### src/rtl/hfu_pkg.sv
// Shared definitions for the hazard/forwarding unit: forwarding select codes,
// FSM state codes and the layout of one scoreboard entry.
package hfu_pkg;

  // EX operand select encodings
  localparam logic [1:0] FWD_RF  = 2'b00;  // register file
  localparam logic [1:0] FWD_WB  = 2'b01;  // MEM/WB pipeline register
  localparam logic [1:0] FWD_MEM = 2'b10;  // EX/MEM pipeline register

  // Load-use stall FSM
  typedef enum logic {
    ST_RUN   = 1'b0,
    ST_STALL = 1'b1
  } hfu_state_e;

  // Bubble down-counter width; LOAD_STALL is at most 3
  localparam int BUB_W = 2;

  // Scoreboard entry layout: {rw[AW-1:0], valid, wr, load}
  localparam int SB_LOAD_W    = 1;
  localparam int SB_WR_W      = 1;
  localparam int SB_VALID_W   = 1;
  localparam int SB_CTRL_W    = SB_LOAD_W + SB_WR_W + SB_VALID_W;
  localparam int SB_LOAD_BIT  = 0;
  localparam int SB_WR_BIT    = 1;
  localparam int SB_VALID_BIT = 2;
  localparam int SB_RW_LSB    = 3;

endpackage

### src/rtl/hfu_stage_reg.sv
// One scoreboard entry. clear wins over load; an all-zero entry is invalid.
module hfu_stage_reg
  import hfu_pkg::*;
#(
  parameter int AW = 5
) (
  input  logic                    clk,
  input  logic                    rst_n,
  input  logic                    load,
  input  logic                    clear,
  input  logic [AW+SB_CTRL_W-1:0] d,
  output logic [AW+SB_CTRL_W-1:0] q
);

  // Entry register: reset/clear to invalid, otherwise capture on load
  always_ff @(posedge clk or negedge rst_n) begin
    if (!rst_n) begin
      q <= '0;
    end else if (clear) begin
      q <= '0;
    end else if (load) begin
      q <= d;
    end
  end

endmodule

### src/rtl/hazard_forward_unit.sv
// Load-use hazard detection and EX operand forwarding for a 5-stage pipeline.
// A three-entry scoreboard (EX, MEM, WB) shadows the destinations in flight.
// Forward selects are computed while an instruction is in ID and registered,
// so they are valid during its EX cycle.
// Handshake: there is no valid/ready pair here; stall_id and bubble_ex are
// combinational requests in the current cycle, flush is an unconditional
// kill of the instruction entering EX and always overrides a stall.
module hazard_forward_unit
  import hfu_pkg::*;
#(
  parameter int AW         = 5,
  parameter int LOAD_STALL = 1,
  parameter int CNT_W      = 16,
  parameter int ZERO_REG   = 1
) (
  input  logic             clk,
  input  logic             rst_n,
  input  logic             id_valid,
  input  logic [AW-1:0]    id_rs,
  input  logic [AW-1:0]    id_rt,
  input  logic [AW-1:0]    id_rw,
  input  logic             id_wr,
  input  logic             id_load,
  input  logic             flush,
  output logic             stall_id,
  output logic             bubble_ex,
  output logic [1:0]       fwd_a,
  output logic [1:0]       fwd_b,
  output logic [CNT_W-1:0] stall_cnt
);

  localparam int EW = AW + SB_CTRL_W;

  logic [EW-1:0]    id_ent;
  logic [EW-1:0]    ex_ent;
  logic [EW-1:0]    mem_ent;
  // A WB producer never forwards (the regfile writes before it reads), so
  // nothing consumes this entry; it is kept to complete the scoreboard.
  logic [EW-1:0]    wb_unused_ent;

  logic             ex_valid, ex_wr, ex_load;
  logic [AW-1:0]    ex_rw;
  logic             mem_valid, mem_wr;
  logic [AW-1:0]    mem_rw;

  logic             hazard;
  logic             stall_req;
  logic             ex_clear;
  hfu_state_e       state, state_next;
  logic [BUB_W-1:0] bub_cnt, bub_next;
  logic [1:0]       sel_a, sel_b;

  // src is produced by a stage entry; register 0 is exempt when ZERO_REG=1
  function automatic logic match(input logic [AW-1:0] src, input logic v,
                                 input logic wr, input logic [AW-1:0] rw);
    return v & wr & (src == rw) & ~((ZERO_REG != 0) & (src == '0));
  endfunction

  // Pack the ID instruction into scoreboard entry layout
  always_comb begin
    id_ent                   = '0;
    id_ent[SB_LOAD_BIT]      = id_load;
    id_ent[SB_WR_BIT]        = id_wr;
    id_ent[SB_VALID_BIT]     = id_valid;
    id_ent[EW-1:SB_RW_LSB]   = id_rw;
  end

  assign ex_valid  = ex_ent[SB_VALID_BIT];
  assign ex_wr     = ex_ent[SB_WR_BIT];
  assign ex_load   = ex_ent[SB_LOAD_BIT];
  assign ex_rw     = ex_ent[EW-1:SB_RW_LSB];
  assign mem_valid = mem_ent[SB_VALID_BIT];
  assign mem_wr    = mem_ent[SB_WR_BIT];
  assign mem_rw    = mem_ent[EW-1:SB_RW_LSB];

  // A stalled or flushed ID slot enters EX as a bubble
  assign ex_clear = stall_req | flush;

  hfu_stage_reg #(.AW(AW)) u_ex (
    .clk(clk), .rst_n(rst_n), .load(1'b1), .clear(ex_clear),
    .d(id_ent), .q(ex_ent)
  );

  hfu_stage_reg #(.AW(AW)) u_mem (
    .clk(clk), .rst_n(rst_n), .load(1'b1), .clear(1'b0),
    .d(ex_ent), .q(mem_ent)
  );

  hfu_stage_reg #(.AW(AW)) u_wb (
    .clk(clk), .rst_n(rst_n), .load(1'b1), .clear(1'b0),
    .d(mem_ent), .q(wb_unused_ent)
  );

  // Load in EX whose result the ID instruction needs
  assign hazard = id_valid & ex_load &
                  (match(id_rs, ex_valid, ex_wr, ex_rw) |
                   match(id_rt, ex_valid, ex_wr, ex_rw));

  // FSM state and bubble counter register
  always_ff @(posedge clk or negedge rst_n) begin
    if (!rst_n) begin
      state   <= ST_RUN;
      bub_cnt <= '0;
    end else begin
      state   <= state_next;
      bub_cnt <= bub_next;
    end
  end

  // FSM next state: flush aborts any stall; extra bubbles only when LOAD_STALL>1
  always_comb begin
    state_next = state;
    bub_next   = bub_cnt;
    if (flush) begin
      state_next = ST_RUN;
      bub_next   = '0;
    end else begin
      unique case (state)
        ST_RUN: begin
          if (hazard && (LOAD_STALL > 1)) begin
            state_next = ST_STALL;
            bub_next   = BUB_W'(LOAD_STALL - 1);
          end
        end
        ST_STALL: begin
          bub_next = bub_cnt - BUB_W'(1);
          if (bub_cnt <= BUB_W'(1)) begin
            state_next = ST_RUN;
          end
        end
        default: begin
          state_next = ST_RUN;
          bub_next   = '0;
        end
      endcase
    end
  end

  // FSM outputs: stall on a fresh hazard in RUN and on every STALL cycle
  always_comb begin
    stall_req = 1'b0;
    if (!flush) begin
      unique case (state)
        ST_RUN:   stall_req = hazard;
        ST_STALL: stall_req = 1'b1;
        default:  stall_req = 1'b0;
      endcase
    end
  end

  assign stall_id  = stall_req;
  assign bubble_ex = stall_req;

  // Operand selects for the ID instruction: newest non-load producer wins
  always_comb begin
    sel_a = FWD_RF;
    sel_b = FWD_RF;
    if (match(id_rs, ex_valid, ex_wr, ex_rw) && !ex_load) begin
      sel_a = FWD_MEM;
    end else if (match(id_rs, mem_valid, mem_wr, mem_rw)) begin
      sel_a = FWD_WB;
    end
    if (match(id_rt, ex_valid, ex_wr, ex_rw) && !ex_load) begin
      sel_b = FWD_MEM;
    end else if (match(id_rt, mem_valid, mem_wr, mem_rw)) begin
      sel_b = FWD_WB;
    end
  end

  // Register selects so they line up with the EX cycle; bubbles read regfile
  always_ff @(posedge clk or negedge rst_n) begin
    if (!rst_n) begin
      fwd_a <= FWD_RF;
      fwd_b <= FWD_RF;
    end else if (ex_clear || !id_valid) begin
      fwd_a <= FWD_RF;
      fwd_b <= FWD_RF;
    end else begin
      fwd_a <= sel_a;
      fwd_b <= sel_b;
    end
  end

  // Saturating count of cycles spent with ID held
  always_ff @(posedge clk or negedge rst_n) begin
    if (!rst_n) begin
      stall_cnt <= '0;
    end else if (stall_req && (stall_cnt != '1)) begin
      stall_cnt <= stall_cnt + CNT_W'(1);
    end
  end

endmodule
### config.mk
export PLATFORM = ihp-sg13g2
export DESIGN_NAME = hazard_forward_unit
export DESIGN_NICKNAME = d
export VERILOG_FILES = /design/src/rtl/hfu_pkg.sv /design/src/rtl/hfu_stage_reg.sv /design/src/rtl/hazard_forward_unit.sv
export SDC_FILE = /design/constraint.sdc
export NUM_CORES = 1
export LEC_CHECK = 0
export ABC_CLOCK_PERIOD_IN_PS = 1250
export BUFFER_PORTS_ARGS = -buffer_cell sg13g2_buf_2
export CORE_ASPECT_RATIO = 1.5
export CORE_MARGIN = 20
export CORE_UTILIZATION = 48
export CTS_CLUSTER_SIZE = 4
export DETAILED_ROUTE_END_ITERATION = 12
export PLACE_DENSITY_LB_ADDON = 0.25
export SKIP_LAST_GASP = 1
export SYNTH_ARGS = -nofsm -noshare
export SYNTH_HDL_FRONTEND = slang
export SYNTH_SLANG_ARGS = --single-unit
### constraint.sdc
create_clock -name clk -period 1.25 [get_ports clk]
set_input_delay 0.25 -clock clk [delete_from_list [all_inputs] [get_ports clk]]
set_output_delay 0.25 -clock clk [all_outputs]
set_load 0.01 [all_outputs]
==> impl_metrics.json, run 1 <==
{
  "min_to": "u_ex.q[4]",
  "p_total_mw": 2.32,
  "violations": "negative setup slack",
  "nFillCells": 302,
  "num_antenna_cells": 0,
  "cts_tree": "done",
  "hpwl_um": 4610,
  "grt_overflow_total": 0,
  "first_global_vias": 1434,
  "final_common_cell": "buf_2",
  "stdcell_count": 248,
  "whs_path_depth": 2,
  "cts_hold_buf": 0,
  "htreeDepth": 3,
  "start_util": 0.513,
  "drive_above_1_share": 0.302,
  "nets": 269,
  "grt_max_degree": 9,
  "clock_path_buffers": 2,
  "critPathCaptureType": "primary output",
  "r2r_end": "stall_cnt[10]",
  "path_cells": "buf_2, nand2_2, a221oi_1, a22oi_1, o21ai_1, buf_2, buf_8",
  "finalSetupViolations": 18,
  "first_pass_iters": 4,
  "ys_types": 27,
  "metal3_length_um": 2410,
  "cts.sinks": 38,
  "max_freq_ghz": 0.670,
  "regToRegSetupSlack_ns": -0.22,
  "path_clk_slew_ns": 0.04,
  "tap_cells": 0,
  "critPathKind": "register to primary output",
  "num_rows": 25,
  "layout_min_cycle_time_ns": 1.49,
  "wirelength_um": 5980,
  "antenna_found_initial": 0,
  "drc_errors": 0,
  "cpMostUsedCell": "buf_2",
  "syn-cell-area_mm2": 0.00321,
  "place.gp.congestion": 0.515,
  "area_growth_pct": 27.8,
  "wl_metal4_um": 339,
  "clock-skew-final_ns": 0.00661,
  "cap_violations": 0,
  "drv_fanout": 0,
  "worstMarginPinSlew_ns": 0.209,
  "r2r-start": "u_ex.q[7]",
  "layout.cells.most_common_list": "47 x buf_2, 37 x dfrbpq_1, 27 x buf_1",
  "root_buffer": "buf_4",
  "r2r_cells": 10,
  "placed_cells_incl_taps": 228,
  "synth_comb_area_leader": "simple AND/OR/NAND/NOR gates",
  "grt_setup_unrepaired": "true",
  "ioPinCount": 43,
  "synth_fp_nets": 182,
  "ys_ff_latch": 38,
  "grt_use_total": 0.0566,
  "metal2_length_um": 3230,
  "vias": 1385,
  "slowest_stage": "dfrbpq_2",
  "relSlewSlack": 0.917,
  "post-route-util": 0.656,
  "synth_xor_xnor_area_share": 0.145,
  "die_area_mm2": 0.0150,
  "synth_top_area_share": 0.580,
  "arrival_ns": 1.24,
  "yosysTopAreaCell": "dfrbpq_1",
  "slowest_delay_ns": 0.21,
  "synthTopCellsByArea": "dfrbpq_1 58%, xnor2_1 9.0%, xor2_1 5.4%, and2_1 3.7%, nand2_1 2.7%",
  "synthMuxAreaShare": 0.00565,
  "routedWlPerCell_um": 24.1,
  "grt_pass1_wl_um": 8970,
  "core_mm2": 0.00626,
  "worstPathRequired_ns": 1.00,
  "vdd_ir_drop_max_mv": 4.22,
  "ys_warn_count": 1,
  "avgSynthCellArea_um2": 19.9,
  "vias_per_cell": 5.58,
  "drt_iter0_drc": 110,
  "yosys.area_share.simple": 0.214,
  "portBuffers": 42,
  "hold_violations": 0,
  "die_h_um": 140,
  "numCtsBuffers": 9,
  "fin_setup_tns_ns": -3.09,
  "holdCritStartpoint": "id_rw[1]",
  "die_w_um": 107,
  "synth_compound_area_frac": 0.0333,
  "ys.flop_type": "dfrbpq_1",
  "synth-seq-area-share": 0.580,
  "fin_crit_sh": 1.19,
  "p_per_area_mw_per_mm2": 565,
  "setup_ws_ns": -0.244,
  "path_max_fanout": 5,
  "drv_slew": 0,
  "start_kind": "register",
  "antenna_left": 0,
  "status": "finished, violations left",
  "clk_latency_ns": 0.22,
  "min_path_type": "primary input to register",
  "synth_cells": 161,
  "leakage_nw": 162
}
==> through the flow <==
stage               worst slack [ns]  instance area, um2  hold slack [ns]
finish                        -0.244                4100            0.181
global route                  -0.367                4100            0.164
CTS                           -0.224                3940            0.170
detailed placement            -0.180                3760            0.199
global placement              -0.156                3760            0.199
floorplan                    -0.0267                3210            0.193
==> worst max path at each step <==
stage,endpoint,from,cells after the start,slack [ns]
2_1_floorplan,stall_cnt[14],id_rs[4],7,-0.03
3_3_place_gp,stall_cnt[10],id_rs[4],8,-0.16
3_5_place_dp,stall_cnt[10],id_rt[4],8,-0.18
4_1_cts,bubble_ex,u_ex.q[7],6,-0.22
5_1_grt,stall_id,u_ex.q[7],7,-0.37
6_report,bubble_ex,u_ex.q[7],7,-0.24
==> layer usage <==
metal   up-vias  GRT usage  part of all wire
Metal2      596      0.146              0.54
Metal5        -          0                 0
Metal4        0    0.00704             0.057
Metal1      753          -                 -
Metal3       36     0.0814              0.40
==> cell families after synthesis <==
| group | after synthesis |
|---|---|
| AOI/OAI and AO/OA | 10 |
| DFF | 38 |
| buffers and inverters | 8 |
| xor gates and xnor gates | 32 |
| and+or+nand+nor | 72 |
| muxes | 1 |
==> registers in the layout (all words and copies together), names as in the netlist <==
name,cells
u_ex.q,8
state,1
stall_cnt,16
u_mem.q,7
fwd_a,2
fwd_b,2
bub_cnt,2
==> Yosys cell counts, drive strengths merged, types with 3 or more instances <==
cell type  count
and4           3
nand2b         3
nand2         12
nor4           6
nand3          6
nor2          10
nand4          8
a21oi          5
inv            4
buf            4
or2            4
dfrbpq        38
nor3           3
and2          13
xor2          12
xnor2         20
==> worst max-delay path, delay by kind of cell (launching register included) <==
family	cells	cell delay, ns
AO/OA/AOI/OAI	3	0.47
buffers and inverters	3	0.30
flip-flops	1	0.21
AND/OR/NAND/NOR	1	0.05
==> area by class of cell <==
cell class | count | area (um2) | area share
repair buffers | 80 | 764 | 0.186
clock inverters | 2 | 10.9 | 0.00265
clock buffers | 9 | 131 | 0.0318
multi-input cells | 115 | 1310 | 0.320
flip-flops and latches | 38 | 1860 | 0.454
inverters | 4 | 21.8 | 0.00531
==> what timing repair did <==
action / in CTS / in global routing
setup buffers: 25 / 5
gates resized for setup: 2 / 23
endpoints found under the setup margin: 16 / 28
endpoints found under the hold margin: 0 / 0
pin swaps: 6 / 5
==> power breakdown <==
part | switching, mW | internal (mW)
Sequential | 0.0124 | 1.67
Combinational | 0.0602 | 0.0595
Clock | 0.254 | 0.268
Total | 0.327 | 1.99
Note: power is estimated with default switching activity, not from simulation.
==> run 2: changes to the inputs <==
--- a/config.mk
+++ b/config.mk
@@ -9,11 +9,12 @@
 export BUFFER_PORTS_ARGS = -buffer_cell sg13g2_buf_2
 export CORE_ASPECT_RATIO = 1.5
 export CORE_MARGIN = 20
-export CORE_UTILIZATION = 48
+export CORE_UTILIZATION = 50
 export CTS_CLUSTER_SIZE = 4
 export DETAILED_ROUTE_END_ITERATION = 12
-export PLACE_DENSITY_LB_ADDON = 0.25
+export PLACE_DENSITY = 0.79
 export SKIP_LAST_GASP = 1
 export SYNTH_ARGS = -nofsm -noshare
 export SYNTH_HDL_FRONTEND = slang
+export SYNTH_HIERARCHICAL = 1
 export SYNTH_SLANG_ARGS = --single-unit
==> constraint.sdc (replaced) <==
create_clock -name clk -period 1.25 [get_ports clk]
set_input_delay 0.0625 -clock clk [delete_from_list [all_inputs] [get_ports clk]]
set_output_delay 0.0625 -clock clk [all_outputs]
set_load 0.01 [all_outputs]
==> run 2 against run 1 <==
Against the previous run:
- the run still ends with negative setup slack unresolved
- clock power is 4.6% higher
- sequential share of layout area is 4.3 points lower
- largest cell class unchanged
- largest power group unchanged
- hold slack worse by 0.18 ns
- worst setup slack better by 0.21 ns
- utilization is 1.8 points higher
==> impl_metrics.json, run 2 <==
{
  "slowest_delay_ns": 0.20,
  "start_kind": "register",
  "root_buffer": "buf_4",
  "antenna_left": 0,
  "largest_reg_flops": 16,
  "wirelength_um": 6810,
  "post-route-util": 0.673,
  "grt_use_metal4": 0,
  "drv_slew": 0,
  "gr-usage-metal3": 0.0827,
  "swShare": 0.155,
  "ioPinCount": 43,
  "vdd_ir_drop_max_mv": 3.55,
  "drv_fanout": 0,
  "grt_setup_unrepaired": "true",
  "fin_crit_sh": 1.03,
  "use_metal2": 0.183,
  "stdcell_count": 311,
  "avgSynthCellArea_um2": 17.7,
  "num_antenna_cells": 0,
  "grt_pass1_wl_um": 10500,
  "synth_cells": 202,
  "final_area_mm2": 0.00454,
  "holdCritStartpoint": "flush",
  "area_growth_pct": 26.7,
  "setup_ws_ns": -0.0315,
  "largestRegisters": "stall_cnt (16), u_ex/q (8), u_mem/q (7)",
  "clock_path_buffers": 2,
  "final_common_cell": "buf_2",
  "grt_overflow_total": 0,
  "path_max_fanout": 4,
  "regToRegSetupSlack_ns": -0.03,
  "vias": 1711,
  "die_h_um": 144,
  "p_comb_frac": 0.063,
  "fin_setup_tns_ns": -0.234,
  "p_total_mw": 2.37,
  "routedWlPerCell_um": 21.9,
  "cts_tree": "done",
  "worstMarginPinSlew_ns": 0.239,
  "top_register": "stall_cnt",
  "drt_iter0_drc": 107,
  "tap_cells": 0,
  "worstPathRequired_ns": 1.35,
  "die_w_um": 109,
  "numCtsBuffers": 9,
  "layout.cells.most_common_list": "46 x buf_2, 35 x dfrbpq_1, 33 x buf_1",
  "die_area_mm2": 0.0157,
  "top_usage_layer": "Metal2",
  "r2r-start": "u_ex/q[7]",
  "p_per_area_mw_per_mm2": 521,
  "r2r_end": "stall_cnt[13]",
  "hpwl_um": 5490,
  "relSlewSlack": 0.905,
  "intPower_mw": 2.00,
  "power_frac_seq": 0.707,
  "critPathKind": "register to register",
  "max_freq_ghz": 0.780,
  "first_pass_iters": 4,
  "p_clk_frac": 0.231,
  "status": "finished, violations left",
  "ys_warn_count": 5,
  "placed_cells_incl_taps": 291,
  "num_rows": 26,
  "vias_per_cell": 5.50,
  "timing.hold.ws_ns": 0.00507,
  "grt_max_degree": 11,
  "path_cells": "or2_1, a221oi_1, a22oi_1, o21ai_1, buf_2, nand4_1, mux2_1",
  "layout_min_cycle_time_ns": 1.28,
  "arrival_ns": 1.39,
  "clk_latency_ns": 0.22,
  "place.gp.congestion": 0.550,
  "path_clk_slew_ns": 0.04,
  "portBuffers": 42,
  "clock-skew-final_ns": 0.00598,
  "cap_violations": 0,
  "hold_violations": 0,
  "leakage_nw": 165,
  "place_ws_ns": -0.0515,
  "syn-cell-area_mm2": 0.00359,
  "cts.sinks": 38,
  "antenna_found_initial": 0,
  "htreeDepth": 3,
  "finalSetupViolations": 13,
  "core_mm2": 0.00675,
  "nets": 332,
  "whs_path_depth": 2,
  "r2r_cells": 7,
  "min_path_type": "primary input to register",
  "min_to": "bub_cnt[0]",
  "drc_errors": 0,
  "p_sw_mw": 0.366,
  "drive_above_1_share": 0.212,
  "critPathCaptureType": "register",
  "start_util": 0.531,
  "first_global_vias": 1649,
  "place_area_mm2": 0.00428,
  "violations": "negative setup slack",
  "slowest_stage": "dfrbpq_2",
  "grt_use_total": 0.0625
}
[run 2: changes by cell type in the layout (fill, tap and decap cells not counted), moves of 7 or more]
cell      previous run  this run
nand2_1              7        29
a21oi_1              2        15
nand2b_1             3        16
tiehi                0        13
and2_1              13         2
tielo                0         7
xor2_1              12        19
[run 2: worst max path at each step]
stage          slack [ns]             to       from  depth (start not counted)
2_1_floorplan      0.0009  stall_cnt[10]  u_ex/q[3]                          7
3_3_place_gp        -0.02   stall_cnt[3]  u_ex/q[3]                          7
3_5_place_dp        -0.05  stall_cnt[11]  u_ex/q[3]                          7
4_1_cts             -0.02   stall_cnt[1]  u_ex/q[6]                          8
5_1_grt             -0.11   stall_cnt[6]  u_ex/q[7]                          7
6_report            -0.03  stall_cnt[13]  u_ex/q[7]                          7
[run 2: worst max-delay path: cells and delay by family, from the launching register on]
family / cells / cell delay (ns)
multiplexers: 1 / 0.16
flip-flops: 1 / 0.20
buffers and inverters: 1 / 0.12
AND/OR/NAND/NOR: 2 / 0.23
AO/OA/AOI/OAI: 3 / 0.46
[run 2: cell type report]
type,count,area [um2]
Sequential cell,38,1870
Fill cell,323,2200
Clock buffer,9,131
Inverter,6,32.7
Tie cell,20,145
Multi-Input combinational cell,151,1600
Timing Repair Buffer,85,757
Clock inverter,2,10.9
[run 2: power groups by stage]
stage | Combinational, mW | Sequential [mW] | Clock [mW]
after floorplan | 0.0726 | 1.69 | 0
after global placement | 0.138 | 1.69 | 0
after detailed placement | 0.141 | 1.69 | 0
after CTS | 0.143 | 1.67 | 0.554
after global routing | 0.163 | 1.67 | 0.604
final | 0.148 | 1.67 | 0.546
[run 2: metal layers]
layer,vias up,wire [um],share of wire
Metal5,-,0,0
Metal4,0,199,0.029
Metal3,44,2640,0.39
Metal2,756,3960,0.58
Metal1,911,-,-
[run 2: what timing repair did]
item | 4_1_cts | 5_1_grt
setup buffers | 5 | 2
hold buffers | 1 | 1
setup endpoints to repair | 12 | 18
hold endpoints to repair | 1 | 1
pin swaps | 9 | 7
resized for setup | 5 | 4
==> run 3: changes to the inputs <==
--- a/config.mk
+++ b/config.mk
@@ -12,7 +12,7 @@
 export CORE_UTILIZATION = 50
 export CTS_CLUSTER_SIZE = 4
 export DETAILED_ROUTE_END_ITERATION = 12
-export PLACE_DENSITY = 0.79
+export PLACE_DENSITY = 0.77
 export SKIP_LAST_GASP = 1
 export SYNTH_ARGS = -nofsm -noshare
 export SYNTH_HDL_FRONTEND = slang
==> run 3 against run 2 <==
Against the previous run:
- design area grew 4.2%
- sequential share of layout area decreased by 1.7 points
- maximum frequency is 6.3% lower
- worst setup slack worse by 0.087 ns
- combinational power increased by 16%
- the run still ends with negative setup slack unresolved
- global-route usage up 0.61 points
==> impl_metrics.json, run 3 (same netlist as run 2, synthesis figures left out) <==
{
  "min_to": "u_ex/q[5]",
  "core_mm2": 0.00675,
  "vias_per_cell": 5.40,
  "routedWlPerCell_um": 22.4,
  "layout_min_cycle_time_ns": 1.37,
  "r2r_cells": 8,
  "start_kind": "register",
  "relSlewSlack": 0.867,
  "ioPinCount": 43,
  "wirelength_um": 7290,
  "hold_violations": 0,
  "arrival_ns": 1.48,
  "clk_latency_ns": 0.23,
  "drv_fanout": 0,
  "die_area_mm2": 0.0157,
  "final_common_cell": "buf_2",
  "slowest_stage": "a221oi_1",
  "leakage_nw": 153,
  "holdCritStartpoint": "id_rw[2]",
  "path_cells": "or2_1, a221oi_1, a22oi_1, o21ai_1, buf_2, buf_1, nand3_1, xnor2_1",
  "whs_path_depth": 3,
  "portBuffers": 42,
  "vias": 1759,
  "first_pass_iters": 4,
  "clock-skew-final_ns": 0.00541,
  "antenna_found_initial": 0,
  "p_total_mw": 2.38,
  "clock_path_buffers": 2,
  "p_per_area_mw_per_mm2": 503,
  "grt_setup_unrepaired": "true",
  "area_growth_pct": 32.0,
  "path_max_fanout": 5,
  "violations": "negative setup slack",
  "critPathKind": "register to register",
  "regToRegSetupSlack_ns": -0.12,
  "critPathCaptureType": "register",
  "grt_overflow_total": 0,
  "min_path_type": "primary input to register",
  "num_rows": 26,
  "first_global_vias": 1708,
  "layout.cells.most_common_list": "47 x buf_2, 45 x buf_1, 37 x dfrbpq_1",
  "grt_use_total": 0.0686,
  "die_h_um": 144,
  "tap_cells": 0,
  "cap_violations": 0,
  "drc_errors": 0,
  "worstPathRequired_ns": 1.36,
  "place_ws_ns": -0.0927,
  "numCtsBuffers": 9,
  "root_buffer": "buf_4",
  "stdcell_count": 326,
  "r2r_end": "stall_cnt[8]",
  "die_w_um": 109,
  "hpwl_um": 5660,
  "fin_crit_sh": 1.09,
  "max_freq_ghz": 0.731,
  "post-route-util": 0.702,
  "placed_cells_incl_taps": 301,
  "grt_pass1_wl_um": 11200,
  "r2r-start": "u_ex/q[7]",
  "grt_max_degree": 11,
  "antenna_left": 0,
  "drive_above_1_share": 0.230,
  "setup_ws_ns": -0.118,
  "place.gp.congestion": 0.540,
  "largestRegisters": "stall_cnt (16), u_ex/q (8), u_mem/q (7)",
  "top_register": "stall_cnt",
  "vdd_ir_drop_max_mv": 4.83,
  "cp.buffers_inverters": 2,
  "largest_reg_flops": 16,
  "start_util": 0.531,
  "cts_tree": "done",
  "nFillCells": 316,
  "drt_iter0_drc": 133,
  "worstMarginPinSlew_ns": 0.333,
  "num_antenna_cells": 0,
  "slowest_delay_ns": 0.21,
  "crit_family": "compound AO/OA/AOI/OAI gates",
  "drv_slew": 0,
  "finalSetupViolations": 18,
  "nets": 347,
  "cts.sinks": 38,
  "path_clk_slew_ns": 0.04,
  "status": "finished, violations left",
  "htreeDepth": 3
}
==> run 3: cell types whose count changed in the layout (fill, tap and decap cells not counted), moves of 4 or more <==
| cell | before | now |
|---|---|---|
| a21oi_1 | 15 | 7 |
| buf_1 | 33 | 45 |
| nand2_2 | 2 | 6 |
| a21oi_2 | 0 | 8 |
| dlygate4sd3_1 | 2 | 7 |
| nand2_1 | 29 | 25 |
==> run 3: how the worst max path moves through the flow <==
stage,start,end,slack (ns),cells after the start
3_3_place_gp,u_ex/q[7],stall_cnt[14],-0.01,7
6_report,u_ex/q[7],stall_cnt[8],-0.12,8
3_5_place_dp,u_ex/q[7],stall_cnt[11],-0.09,7
4_1_cts,u_ex/q[7],stall_cnt[14],-0.07,7
5_1_grt,u_ex/q[7],stall_cnt[13],-0.22,7
2_1_floorplan,u_ex/q[3],stall_cnt[10],0.0009,7
==> run 3: area by class of cell <==
cell class / instances / area (um2) / area share
Clock buffer: 9 / 131 / 0.0276
Sequential cell: 38 / 1860 / 0.394
Inverter: 6 / 32.7 / 0.00690
Clock inverter: 2 / 10.9 / 0.00230
Timing Repair Buffer: 100 / 891 / 0.188
Tie cell: 20 / 145 / 0.0307
Multi-Input combinational cell: 151 / 1660 / 0.351
==> run 3: power by group <==
part / total [mW] / internal (mW) / switching [mW]
clock network: 0.539 / 0.268 / 0.271
registers: 1.67 / 1.66 / 0.0105
logic: 0.172 / 0.0840 / 0.0879
total: 2.38 / 2.01 / 0.369
==> run 3: metal layers <==
layer / wire (um) / up-vias / track usage
Metal5: 11 / - / 0
Metal1: - / 944 / -
Metal4: 283 / 3 / 0.00193
Metal3: 2650 / 45 / 0.0870
Metal2: 4350 / 767 / 0.204
==> run 3: timing repair <==
| action | CTS | global route |
|---|---|---|
| setup buffers | 5 | 2 |
| hold buffers | 5 | 2 |
| resized for setup | 3 | 17 |
| hold endpoints to repair | 6 | 2 |
| cloned | 0 | 0 |
| pin swaps | 12 | 7 |
| setup endpoints to repair | 18 | 26 |
==> run 3: stage by stage <==
stage | hold WS [ns] | cell area, um2 | setup TNS [ns]
6_report | 0.0159 | 4730 | -1.46
5_1_grt | 0.00821 | 4730 | -3.27
4_1_cts | 0.00305 | 4610 | -0.638
3_5_place_dp | 0.232 | 4340 | -0.495
3_3_place_gp | 0.228 | 4340 | -0.0162
2_1_floorplan | 0.118 | 3720 | 0
==> run 3: worst reg2reg max path, stage delays in order (launching register included) <==
cell      delay, ns
dfrbpq_2       0.20
or2_1          0.12
a221oi_1       0.21
a22oi_1        0.18
o21ai_1        0.14
buf_2          0.13
buf_1          0.08
nand3_1        0.09
xnor2_1        0.10
